[src/rtl/ps2_key_buffer.sv]
// ps2_key_buffer: keystroke FIFO with line editing between PS/2 front end and CPU bus.
// Captures one byte per ps2_ready rising level, serves the CPU with a registered read.
module ps2_key_buffer #(
    parameter int DEPTH_LOG2 = 4
) (
    input  logic                  clk,
    input  logic                  rst,
    input  logic                  ps2_ready,
    input  logic [7:0]            ascii,
    input  logic                  rd_req,
    input  logic                  clr,
    output logic [7:0]            rd_data,
    output logic                  rd_valid,
    output logic                  empty,
    output logic                  full,
    output logic [DEPTH_LOG2:0]   count,
    output logic [DEPTH_LOG2:0]   lines,
    output logic                  overflow,
    output logic                  irq
);

    localparam int DEPTH = 1 << DEPTH_LOG2;

    typedef logic [DEPTH_LOG2-1:0] ptr_t;
    typedef logic [DEPTH_LOG2:0]   cnt_t;

    localparam cnt_t CNT_FULL = cnt_t'(DEPTH);
    localparam logic [7:0] CODE_NUL = 8'h00;
    localparam logic [7:0] CODE_BS  = 8'h08;
    localparam logic [7:0] CODE_CR  = 8'h0D;

    logic [7:0] mem [DEPTH];

    ptr_t wptr;
    ptr_t rptr;
    logic ps2_ready_d;

    logic       key_evt;
    logic       is_bs;
    logic       is_store;
    logic       rd_ok;
    logic       bs_ok;
    logic       wr_ok;
    logic       drop;
    logic [7:0] newest;
    logic [7:0] oldest;
    ptr_t       wptr_nxt;
    ptr_t       rptr_nxt;
    cnt_t       count_nxt;
    cnt_t       lines_nxt;

    // Status flags are pure decodes of the registered counters.
    assign empty = (count == '0);
    assign full  = (count == CNT_FULL);
    assign irq   = (lines != '0) || overflow;

    // Classify the current key event and decide what the FIFO does this cycle.
    always_comb begin
        key_evt  = ps2_ready && !ps2_ready_d;
        is_bs    = (ascii == CODE_BS);
        is_store = (ascii != CODE_NUL) && !is_bs;
        newest   = mem[wptr - ptr_t'(1)];
        oldest   = mem[rptr];

        rd_ok = !clr && rd_req && !empty;

        // With a single entry, a concurrent read owns it; backspace is dropped.
        bs_ok = !clr && key_evt && is_bs && !empty
                && (newest != CODE_CR)
                && !(rd_ok && count == cnt_t'(1));

        // A full FIFO still accepts a byte if a read frees a slot this cycle.
        wr_ok = !clr && key_evt && is_store && (!full || rd_ok);
        drop  = !clr && key_evt && is_store && full && !rd_ok;

        wptr_nxt  = wptr + ptr_t'(wr_ok) - ptr_t'(bs_ok);
        rptr_nxt  = rptr + ptr_t'(rd_ok);
        count_nxt = count + cnt_t'(wr_ok)
                    - cnt_t'(rd_ok) - cnt_t'(bs_ok);
        lines_nxt = lines
                    + cnt_t'(wr_ok && ascii == CODE_CR)
                    - cnt_t'(rd_ok && oldest == CODE_CR);
    end

    // Edge detector register for the level-style keyboard strobe.
    always_ff @(posedge clk or posedge rst) begin
        if (rst) begin
            ps2_ready_d <= 1'b0;
        end else begin
            ps2_ready_d <= ps2_ready;
        end
    end

    // Storage array; contents need no reset since pointers define validity.
    always_ff @(posedge clk) begin
        if (wr_ok) begin
            mem[wptr] <= ascii;
        end
    end

    // Pointers, occupancy, line count and sticky overflow.
    always_ff @(posedge clk or posedge rst) begin
        if (rst) begin
            wptr     <= '0;
            rptr     <= '0;
            count    <= '0;
            lines    <= '0;
            overflow <= 1'b0;
        end else if (clr) begin
            wptr     <= '0;
            rptr     <= '0;
            count    <= '0;
            lines    <= '0;
            overflow <= 1'b0;
        end else begin
            wptr     <= wptr_nxt;
            rptr     <= rptr_nxt;
            count    <= count_nxt;
            lines    <= lines_nxt;
            if (drop) begin
                overflow <= 1'b1;
            end
        end
    end

    // Registered CPU read port: data holds until the next successful read.
    always_ff @(posedge clk or posedge rst) begin
        if (rst) begin
            rd_data  <= '0;
            rd_valid <= 1'b0;
        end else begin
            rd_valid <= rd_ok;
            if (rd_ok) begin
                rd_data <= oldest;
            end
        end
    end

endmodule

[config.mk]
export PLATFORM = asap7
export DESIGN_NAME = ps2_key_buffer
export DESIGN_NICKNAME = d
export VERILOG_FILES = /design/src/rtl/ps2_key_buffer.sv
export SDC_FILE = /design/constraint.sdc
export NUM_CORES = 1
export LEC_CHECK = 0
export BUFFER_PORTS_ARGS = -buffer_cell BUFx2_ASAP7_75t_R
export CAP_MARGIN = 20
export CORE_ASPECT_RATIO = 0.6
export CORE_MARGIN = 1
export CORE_UTILIZATION = 45
export CORNER = TC
export CTS_CLUSTER_DIAMETER = 5
export DETAILED_ROUTE_END_ITERATION = 8
export PLACE_DENSITY_LB_ADDON = 0.05
export SYNTH_ARGS = -nofsm -noshare
export SYNTH_HDL_FRONTEND = slang
export SYNTH_SLANG_ARGS = --single-unit
export TNS_END_PERCENT = 20
[constraint.sdc]
# times in ps, capacitances in fF
create_clock -name clk -period 530 [get_ports clk]
set_clock_uncertainty 10 [all_clocks]
set_input_delay 26.5 -clock clk [delete_from_list [all_inputs] [get_ports clk]]
set_output_delay 26.5 -clock clk [all_outputs]
set_load 5 [all_outputs]
==> run_results.csv, run 1 <==
group,metric,value,unit
run_status,status,"complete, but fails checks",
run_status,failed_checks,"negative setup slack",
detailed_routing,route.m3.wl,1250,um
sta,fin_ws,-10.8,ps
global_route,grt_overflow,0,
clock_network,numCtsBuffers,17,
sta,tightest_slew,258,ps
power,peakVddDrop,0.00536,V
clock_network,cts_tree,"built",
worst_setup_path,critPathMaxFanout,16,
worst_setup_path,critPathKind,"reg2reg",
sta,layout_min_cycle_time,541,ps
hold_path,hold_class,"in2async",
worst_setup_path,critical_path_buf_inv_count,1,
die,coreArea,273,um^2
power,seq_power_share,0.350,
logic_synthesis,yosys_register_bits,157,
detailed_routing,drt_first_pass_iters,4,
clock_network,htreeDepth,4,
sta,finalSetupViolCount,2,
placed_design,dp.cells,1124,
placed_design,hpwlAfterDp,2400,um
worst_setup_path,cp-start-kind,"flop",
clock_network,clock-root-buffer,"BUFx8",
clock_network,clkTransAtPathRegs,13,ps
detailed_routing,drtIter0Drc,245,
detailed_routing,wl_m4,362,um
clock_network,cts_sinks,157,
cells_and_area,syn2layout_area_growth,12.6,%
logic_synthesis,syn_area,126,um^2
logic_synthesis,synth.yosys.seq_area_share,0.384,
die,chipHeight,15.0,um
sta,drv_slew,0,
detailed_routing,drc,0,
die,die_x,23.6,um
clock_network,clock_path_buffers,2,
worst_setup_path,critPathSlowestCell,"DFFASRHQNx1",
cells_and_area,layout-drive-gt1-share,0.389,
sta,rsz0062_at_grt,"true",
sta,hold_viol,0,
logic_synthesis,syn_avg_cell_area,0.128,um^2
worst_setup_path,worstPathArrival,590,ps
die,io_pins,36,
worst_setup_path,end_kind,"flop",
placed_design,dp_slack,-6.40,ps
sta,tns,-15.6,ps
detailed_routing,wirelength_m2,1580,um
global_route,grt_util_all_layers,0.111,
power,power.total,0.00120,W
cells_and_area,layout.cells.non_filler,1176,
placed_design,placed_cell_area,132,um^2
detailed_routing,ant_nets,0,
global_route,grt_max_degree,30,
worst_setup_path,cp_top_family,"compound AO/OA/AOI/OAI gates",
power,pwr-share-comb,0.274,
placed_design,place_congestion,0.616,
sta,max_freq,1850,MHz
sta,fin_crit_sh,1.02,
die,start_util,0.460,
worst_setup_path,cpPeakStageDelay,78,ps
cells_and_area,n_antenna_cell,0,
logic_synthesis,synthDistinctLibCells,44,
die,die_area,353,um^2
logic_synthesis,ys.flop_type,"DFFHQNx1",
cells_and_area,layout_commonest_cell,"NAND2x1",
power,pwr-share-clk,0.376,
logic_synthesis,synth_async_sr_flop_share,0.185,
global_route,grt_pass1_wl,4730,um
power,p_per_area,8430,nW/um^2
power,p_leak,150,nW
global_route,grt_pass1_vias,7719,
power,power.internal,0.000846,W
flow_run,drv_cap,0,
cells_and_area,layout_common_cells,"NAND2x1 (153), OA21x2 (137), DFFHQNx1 (128)",
detailed_routing,viasPerCell,7.86,
logic_synthesis,yosys_warnings,1,
power,p_sw,0.000349,W
detailed_routing,wire_per_inst,2.76,um
logic_synthesis,syn_inst,986,
power,netSwitchingFraction,0.292,
placed_design,placement.io_buffers,35,
detailed_routing,vias,9248,
sta,relSlewSlack,0.192,
worst_setup_path,required,579,ps
cells_and_area,fin_area,142,um^2
clock_network,clock_latency,83,ps
detailed_routing,wl,3240,um
worst_setup_path,path_cells,"BUFx4f > OA211x2 > AO21x1 > OR4x1 > OAI22x1 > AOI221x1 > FAx1 > AND3x2 > AND2x4 > FAx1 > XNOR2x2 > XNOR2x2 > AND2x2",
die,row_count,47,
cells_and_area,layout.nets,1087,
[kinds of logic (layout without fill, tap and decap cells)]
group	Yosys count	count (layout)	synth area share
buffers and inverters	152	220	0.0753
flip-flops	157	157	0.384
AO/OA/AOI/OAI	311	311	0.261
XOR/XNOR	18	18	0.0232
adder cells (fa/ha/maj)	4	4	0.00649
AND/OR/NAND/NOR	343	343	0.250
other	1	29	0.000347
[area by class of cell]
| type | instances | area [um^2] |
|---|---|---|
| Clock buffer | 26 | 7.26 |
| Clock inverter | 5 | 0.437 |
| Fill cell | 1440 | 132 |
| Inverter | 76 | 3.40 |
| Multi-Input combinational cell | 676 | 68.1 |
| Sequential cell | 157 | 48.3 |
| Tap cell | 94 | 2.74 |
| Tie cell | 29 | 1.27 |
| Timing Repair Buffer | 113 | 10.2 |
[registers in the layout, summed over array words and instances (netlist names), 4 cells and up]
| signal | cells |
|---|---|
| wptr | 4 |
| mem | 128 |
| count | 5 |
| rd_data | 8 |
| lines | 5 |
| rptr | 4 |
[synthesized netlist by cell type, drive strengths merged (9+ instances only)]
library cell,instances,area share
AND2,58,0.042
AND3,28,0.020
AND4,9,0.0074
AND5,10,0.0093
AO21,87,0.060
AOI21,13,0.012
AOI22,9,0.010
BUF,76,0.049
DFFASRHQN,29,0.087
DFFHQN,128,0.30
INV,76,0.027
NAND2,155,0.11
NOR2,22,0.016
OA21,137,0.11
OA211,42,0.039
OR2,9,0.0063
OR3,27,0.019
OR4,19,0.015
XNOR2,15,0.019
[path summary, 6_finish.rpt]
| path | end | cells past startpoint | slack [ps] | from |
|---|---|---|---|---|
| worst max-delay path | count[3] | 13 | -11 | wptr[0] |
| worst min-delay path | lines[3] | 2 | 1 | rst |
| worst max register to register | count[3] | 13 | -11 | wptr[0] |
| worst min register to register | mem[1][4] | 1 | 47 | mem[1][4] |
| max in group asynchronous | rptr[2] | 2 | 458 | rst |
| min in group clk | mem[10][1] | 3 | 4 | ascii[1] |
[per-layer routing]
layer | global-route usage | up-vias | share of wire
M5 | 0.0204 | 2 | 0.013
M7 | 0 | - | 0
M6 | 0 | 0 | 0
M1 | - | 3493 | -
M3 | 0.170 | 588 | 0.39
M2 | 0.324 | 5123 | 0.49
M4 | 0.0360 | 42 | 0.11
[worst reg2reg max path, delay by kind of cell, from the launching register on]
| family | cells | stage delay, ps |
|---|---|---|
| AO/OA/AOI/OAI | 4 | 122 |
| XOR/XNOR | 2 | 69 |
| adder cells (fa/ha/maj) | 2 | 90 |
| buffers and inverters | 1 | 40 |
| flip-flops | 1 | 78 |
| AND/OR/NAND/NOR | 4 | 112 |
[power groups by stage]
stage                     sequential, W  clock [W]  combinational, W
after global placement         0.000428          0          0.000319
after global routing           0.000420   0.000465          0.000341
after CTS                      0.000419   0.000452          0.000325
after floorplan                0.000419          0          0.000267
final                          0.000419   0.000449          0.000327
after detailed placement       0.000427          0          0.000320
[timing repair]
| item | 4_1_cts | 5_1_grt |
|---|---|---|
| setup buffers | 5 | 0 |
| pin swaps | 6 | 0 |
| endpoints found under the hold margin | 59 | 0 |
| resized for setup | 3 | 2 |
| hold buffers | 16 | 0 |
| endpoints found under the setup margin | 2 | 4 |
[stage by stage]
step,hold WS [ps],utilization
2_1_floorplan,6.12,-
3_3_place_gp,24.9,0.483
3_5_place_dp,24.9,0.483
4_1_cts,2.74,0.518
5_1_grt,2.97,0.518
6_report,1.36,0.518
Power figures use the tool's default switching activity.
==> run 2: changes to the inputs <==
- REMOVE_ABC_BUFFERS: not set -> 1
==> run 2 against run 1 <==
The run still ends with negative setup slack unresolved. Maximum frequency down 0.55%. Largest power group is now sequential cells. Die area unchanged. Worst setup slack worse by 3.0 ps. Combinational power up 5%. Sequential share of layout area about the same. Register-to-register slack worse by 3 ps.
==> run_results.csv, run 2 (synthesized netlist as in run 1, its figures left out) <==
group,metric,value,unit
worst_setup_path,critPathSlowestCell,"FAx1",
clock_network,clkTransAtPathRegs,13,ps
worst_setup_path,end_kind,"flop",
placed_design,placement.io_buffers,35,
detailed_routing,drtIter0Drc,238,
worst_setup_path,regToRegSetupSlack,-14,ps
cells_and_area,layout_commonest_cell,"NAND2x1",
die,die_x,23.6,um
placed_design,dp_slack,-22.9,ps
cells_and_area,regMostFlops,"mem",
detailed_routing,drt_first_pass_iters,4,
cells_and_area,layout-drive-gt1-share,0.395,
die,die_area,353,um^2
cells_and_area,largest_register_ffs,128,
global_route,grt_max_degree,37,
power,power.total,0.00116,W
sta,finalSetupViolCount,3,
power,peakVddDrop,0.00592,V
placed_design,place_congestion,0.612,
sta,hold_viol,0,
detailed_routing,ant_nets,0,
sta,max_freq,1840,MHz
detailed_routing,vias,9705,
clock_network,clock_latency,83,ps
die,row_count,47,
clock_network,cts_sinks,157,
run_status,status,"complete, but fails checks",
clock_network,clock_path_buffers,2,
detailed_routing,wl,3460,um
sta,fin_crit_sh,1.03,
worst_setup_path,worstPathArrival,593,ps
placed_design,dp.cells,1128,
cells_and_area,layout.cells.non_filler,1188,
cells_and_area,n_antenna_cell,0,
die,coreArea,273,um^2
cells_and_area,syn2layout_area_growth,12.6,%
worst_setup_path,critPathKind,"reg2reg",
die,start_util,0.460,
clock_network,htreeDepth,4,
global_route,grt_util_all_layers,0.117,
sta,drv_slew,0,
worst_setup_path,path_cells,"BUFx3 > BUFx6f > NAND2x1 > OA211x2 > AO21x1 > OA211x2 > AO32x1 > AOI221x1 > FAx1 > AND3x1 > AND2x2 > FAx1 > XNOR2x2 > XNOR2x2 > AND2x2",
global_route,grt_overflow,0,
die,io_pins,36,
sta,rsz0062_at_grt,"true",
run_status,failed_checks,"negative setup slack",
worst_setup_path,cp-start-kind,"flop",
worst_setup_path,critPathMaxFanout,5,
clock_network,numCtsBuffers,17,
placed_design,hpwlAfterDp,2530,um
flow_run,drv_cap,0,
clock_network,cts_tree,"built",
detailed_routing,drc,0,
sta,relSlewSlack,0.134,
die,chipHeight,15.0,um
detailed_routing,viasPerCell,8.17,
cells_and_area,top_regs,"mem (128), rd_data (8)",
sta,tns,-27.7,ps
global_route,grt_pass1_vias,7674,
global_route,grt_pass1_wl,4930,um
detailed_routing,wire_per_inst,2.91,um
cells_and_area,layout_common_cells,"NAND2x1 (152), OA21x2 (137), DFFHQNx1 (128)",
cells_and_area,layout.nets,1099,
worst_setup_path,cpPeakStageDelay,66,ps
power,p_per_area,8210,nW/um^2
sta,layout_min_cycle_time,544,ps
sta,fin_ws,-13.8,ps
cells_and_area,fillers,1431,
worst_setup_path,required,579,ps
power,p_leak,150,nW
hold_path,hold_class,"in2async",
clock_network,clock-root-buffer,"BUFx8",
sta,tightest_slew,277,ps
cells_and_area,final_core_util,0.518,
[run 2: cell count changes in the layout (fill, tap and decap cells not counted), sizes merged]
cell and delta:
BUF +13, INV -1
[run 2: worst paths after layout]
| kind | from | end | cells past startpoint |
|---|---|---|---|
| worst max-delay path | wptr[1] | count[3] | 15 |
| worst min-delay path | rst | lines[1] | 2 |
| worst max register to register | wptr[1] | count[3] | 15 |
| worst min register to register | mem[3][6] | mem[3][6] | 1 |
| max in group asynchronous | rst | count[0] | 2 |
| min in group clk | ascii[0] | mem[4][0] | 3 |
[run 2: per-layer routing]
layer  up-vias  global-route usage  wire length (um)
M1        3516                   -                 -
M2        5450               0.351              1720
M3         678               0.168              1260
M4          61              0.0412               416
M5           0              0.0209                60
M6           0                   0                 0
M7           -                   0                 0
[run 2: what timing repair did]
action / in CTS / in global routing
pin swaps: 7 / 6
hold buffers: 13 / 1
setup endpoints to repair: 2 / 5
resized for setup: 2 / 4
endpoints found under the hold margin: 41 / 4
setup buffers: 4 / 9
cloned: 1 / 1
[run 2: layout make-up]
| cell class | instances | area, um^2 | area share |
|---|---|---|---|
| inverters | 76 | 3.38 | 0.0239 |
| repair buffers | 125 | 11.2 | 0.0787 |
| clock buffers | 27 | 6.43 | 0.0454 |
| multi-input cells | 676 | 68.1 | 0.481 |
| tie cells | 29 | 1.27 | 0.00895 |
| flip-flops and latches | 157 | 48.3 | 0.341 |
| clock inverters | 4 | 0.335 | 0.00237 |
| well taps | 94 | 2.74 | 0.0193 |
[run 2: worst max-delay path, delay by kind of cell, from the launching register on]
| kind | cells | cell delay (ps) |
|---|---|---|
| AO/OA/AOI/OAI | 5 | 163 |
| adder cells (fa/ha/maj) | 2 | 89 |
| AND/OR/NAND/NOR | 4 | 80 |
| XOR/XNOR | 2 | 69 |
| flip-flops | 1 | 59 |
| buffers and inverters | 2 | 51 |
[run 2: metrics by stage]
step | hold WS, ps | instance area [um^2]
floorplan | 6.12 | 121
global placement | 25.0 | 132
detailed placement | 25.2 | 132
CTS | 2.25 | 141
global route | 5.45 | 142
finish | 6.34 | 142
[run 2: where the power goes]
part | switching [W] | internal (W)
logic | 0.000171 | 0.000170
registers | 0.0000302 | 0.000388
clock network | 0.000154 | 0.000250
==> run 3: changes to the inputs <==
- SKIP_CTS_REPAIR_TIMING: not set -> 1
==> run 3 against run 2 <==
The run ends with negative hold slack, negative setup slack unresolved. Hold slack got worse by 6.4 ps. Total power fell by 0.64%. Via count fell by 0.57%. Count of clock-buffer cells in the layout stayed put. Worst setup slack worse by 10 ps. Die area unchanged.
==> run_results.csv, run 3 (synthesized netlist as in run 1, its figures left out) <==
group,metric,value,unit
clock_network,clock_latency,82,ps
detailed_routing,route.m3.wl,1240,um
global_route,grt_overflow,0,
worst_setup_path,critPathMaxFanout,11,
detailed_routing,drt_first_pass_iters,4,
global_route,grt_pass1_wl,4880,um
power,power.total,0.00116,W
cells_and_area,layout_common_cells,"NAND2x1 (153), OA21x2 (137), DFFHQNx1 (128)",
power,p_per_area,8260,nW/um^2
cells_and_area,layout.nets,1081,
power,p_leak,147,nW
sta,max_freq,1810,MHz
die,row_count,47,
cells_and_area,regMostFlops,"mem",
detailed_routing,vias,9650,
detailed_routing,viasPerCell,8.25,
cells_and_area,layout.cells.non_filler,1170,
clock_network,clock-root-buffer,"BUFx8",
run_status,failed_checks,"negative hold slack, negative setup slack",
clock_network,clock_path_buffers,2,
worst_setup_path,regToRegSetupSlack,-24,ps
global_route,grt_util_all_layers,0.116,
placed_design,dp.cells,1128,
worst_setup_path,r2r-start,"wptr[1]",
detailed_routing,wl,3430,um
cells_and_area,top_regs,"mem (128), rd_data (8)",
placed_design,hpwlAfterDp,2530,um
hold_path,holdPathEnd,"mem[1][5]",
run_status,status,"complete, but fails checks",
worst_setup_path,end_kind,"flop",
hold_path,hold_class,"in2reg",
clock_network,clkTransAtPathRegs,13,ps
detailed_routing,wirelength_m2,1710,um
cells_and_area,syn2layout_area_growth,11.3,%
worst_setup_path,r2r-end,"count[3]",
global_route,grt_pass1_vias,7594,
sta,rsz0062_at_grt,"true",
clock_network,cts_sinks,157,
sta,finalSetupViolCount,3,
cells_and_area,layout_commonest_cell,"NAND2x1",
hold_path,hold_path_depth,4,
die,start_util,0.460,
worst_setup_path,critPathKind,"reg2reg",
sta,relSlewSlack,0.142,
worst_setup_path,worstPathArrival,603,ps
die,chipHeight,15.0,um
power,peakVddDrop,0.00595,V
sta,fin_ws,-24.0,ps
placed_design,placement.io_buffers,35,
clock_network,htreeDepth,4,
sta,hold_viol,1,
hold_path,hp-start,"ascii[5]",
clock_network,numCtsBuffers,17,
worst_setup_path,rr_worst_depth,14,
cells_and_area,fillers,1412,
flow_run,drv_cap,0,
detailed_routing,wl_m4,406,um
detailed_routing,drtIter0Drc,258,
cells_and_area,n_antenna_cell,0,
global_route,grt_max_degree,37,
placed_design,place_congestion,0.612,
sta,hold_slack,-0.0838,ps
worst_setup_path,crit_start,"wptr[1]",
worst_setup_path,required,579,ps
worst_setup_path,cp-start-kind,"flop",
die,die_area,353,um^2
cells_and_area,largest_register_ffs,128,
die,die_x,23.6,um
sta,fin_crit_sh,1.05,
cells_and_area,layout-drive-gt1-share,0.383,
die,io_pins,36,
detailed_routing,drc,0,
clock_network,cts_tree,"built",
detailed_routing,wire_per_inst,2.93,um
sta,tightest_slew,275,ps
sta,drv_slew,0,
sta,layout_min_cycle_time,554,ps
die,coreArea,273,um^2
detailed_routing,ant_nets,0,
[run 3: layout make-up]
cell class | count | area [um^2] | area share
tie cells | 29 | 1.27 | 0.00906
flip-flops and latches | 157 | 48.3 | 0.345
multi-input cells | 676 | 68.1 | 0.486
repair buffers | 107 | 9.55 | 0.0682
clock inverters | 4 | 0.335 | 0.00239
well taps | 94 | 2.74 | 0.0196
clock buffers | 27 | 6.43 | 0.0459
inverters | 76 | 3.37 | 0.0240
[run 3: routing by layer]
metal	GRT usage	share of wire	vias up
M4	0.0397	0.12	57
M7	0	0	-
M2	0.350	0.50	5424
M1	-	-	3480
M6	0	0	0
M3	0.166	0.36	689
M5	0.0215	0.019	0
[run 3: worst max-delay path by stage]
stage                     endpoint  slack (ps)  cells past startpoint
final                     count[3]         -24                     14
after global routing      count[3]         -37                     14
after CTS                 count[3]         -31                     14
after detailed placement  count[3]         -23                     14
after global placement    count[3]         -16                     14
after floorplan           lines[4]        -333                     13
[run 3: where the power goes]
group	internal (W)	leakage, nW	switching (W)
registers	0.000388	32.2	0.0000304
clock network	0.000250	10.1	0.000154
logic	0.000165	104	0.000169
total	0.000804	147	0.000353
[run 3: through the flow]
stage          area [um^2]  setup WS (ps)  setup TNS [ps]  utilization
3_3_place_gp           132          -16.1           -16.3        0.484
4_1_cts                139          -31.0           -36.7        0.509
6_report               140          -24.0           -41.8        0.512
5_1_grt                140          -37.4           -81.4        0.512
3_5_place_dp           132          -22.9           -27.2        0.484
2_1_floorplan          121           -333           -2522            -
[run 3: critical path, cell delays in order (launching register included)]
cell and delay [ps]:
DFFASRHQNx1 83, BUFx6f 35, OR3x1 31, OA21x2 18, OA211x2 33, OR4x1 42
OAI22x1 16, AOI221x1 32, FAx1 69, AND3x1 29, AND2x2 23, FAx1 23
XNOR2x2 41, XNOR2x2 28, AND2x2 19
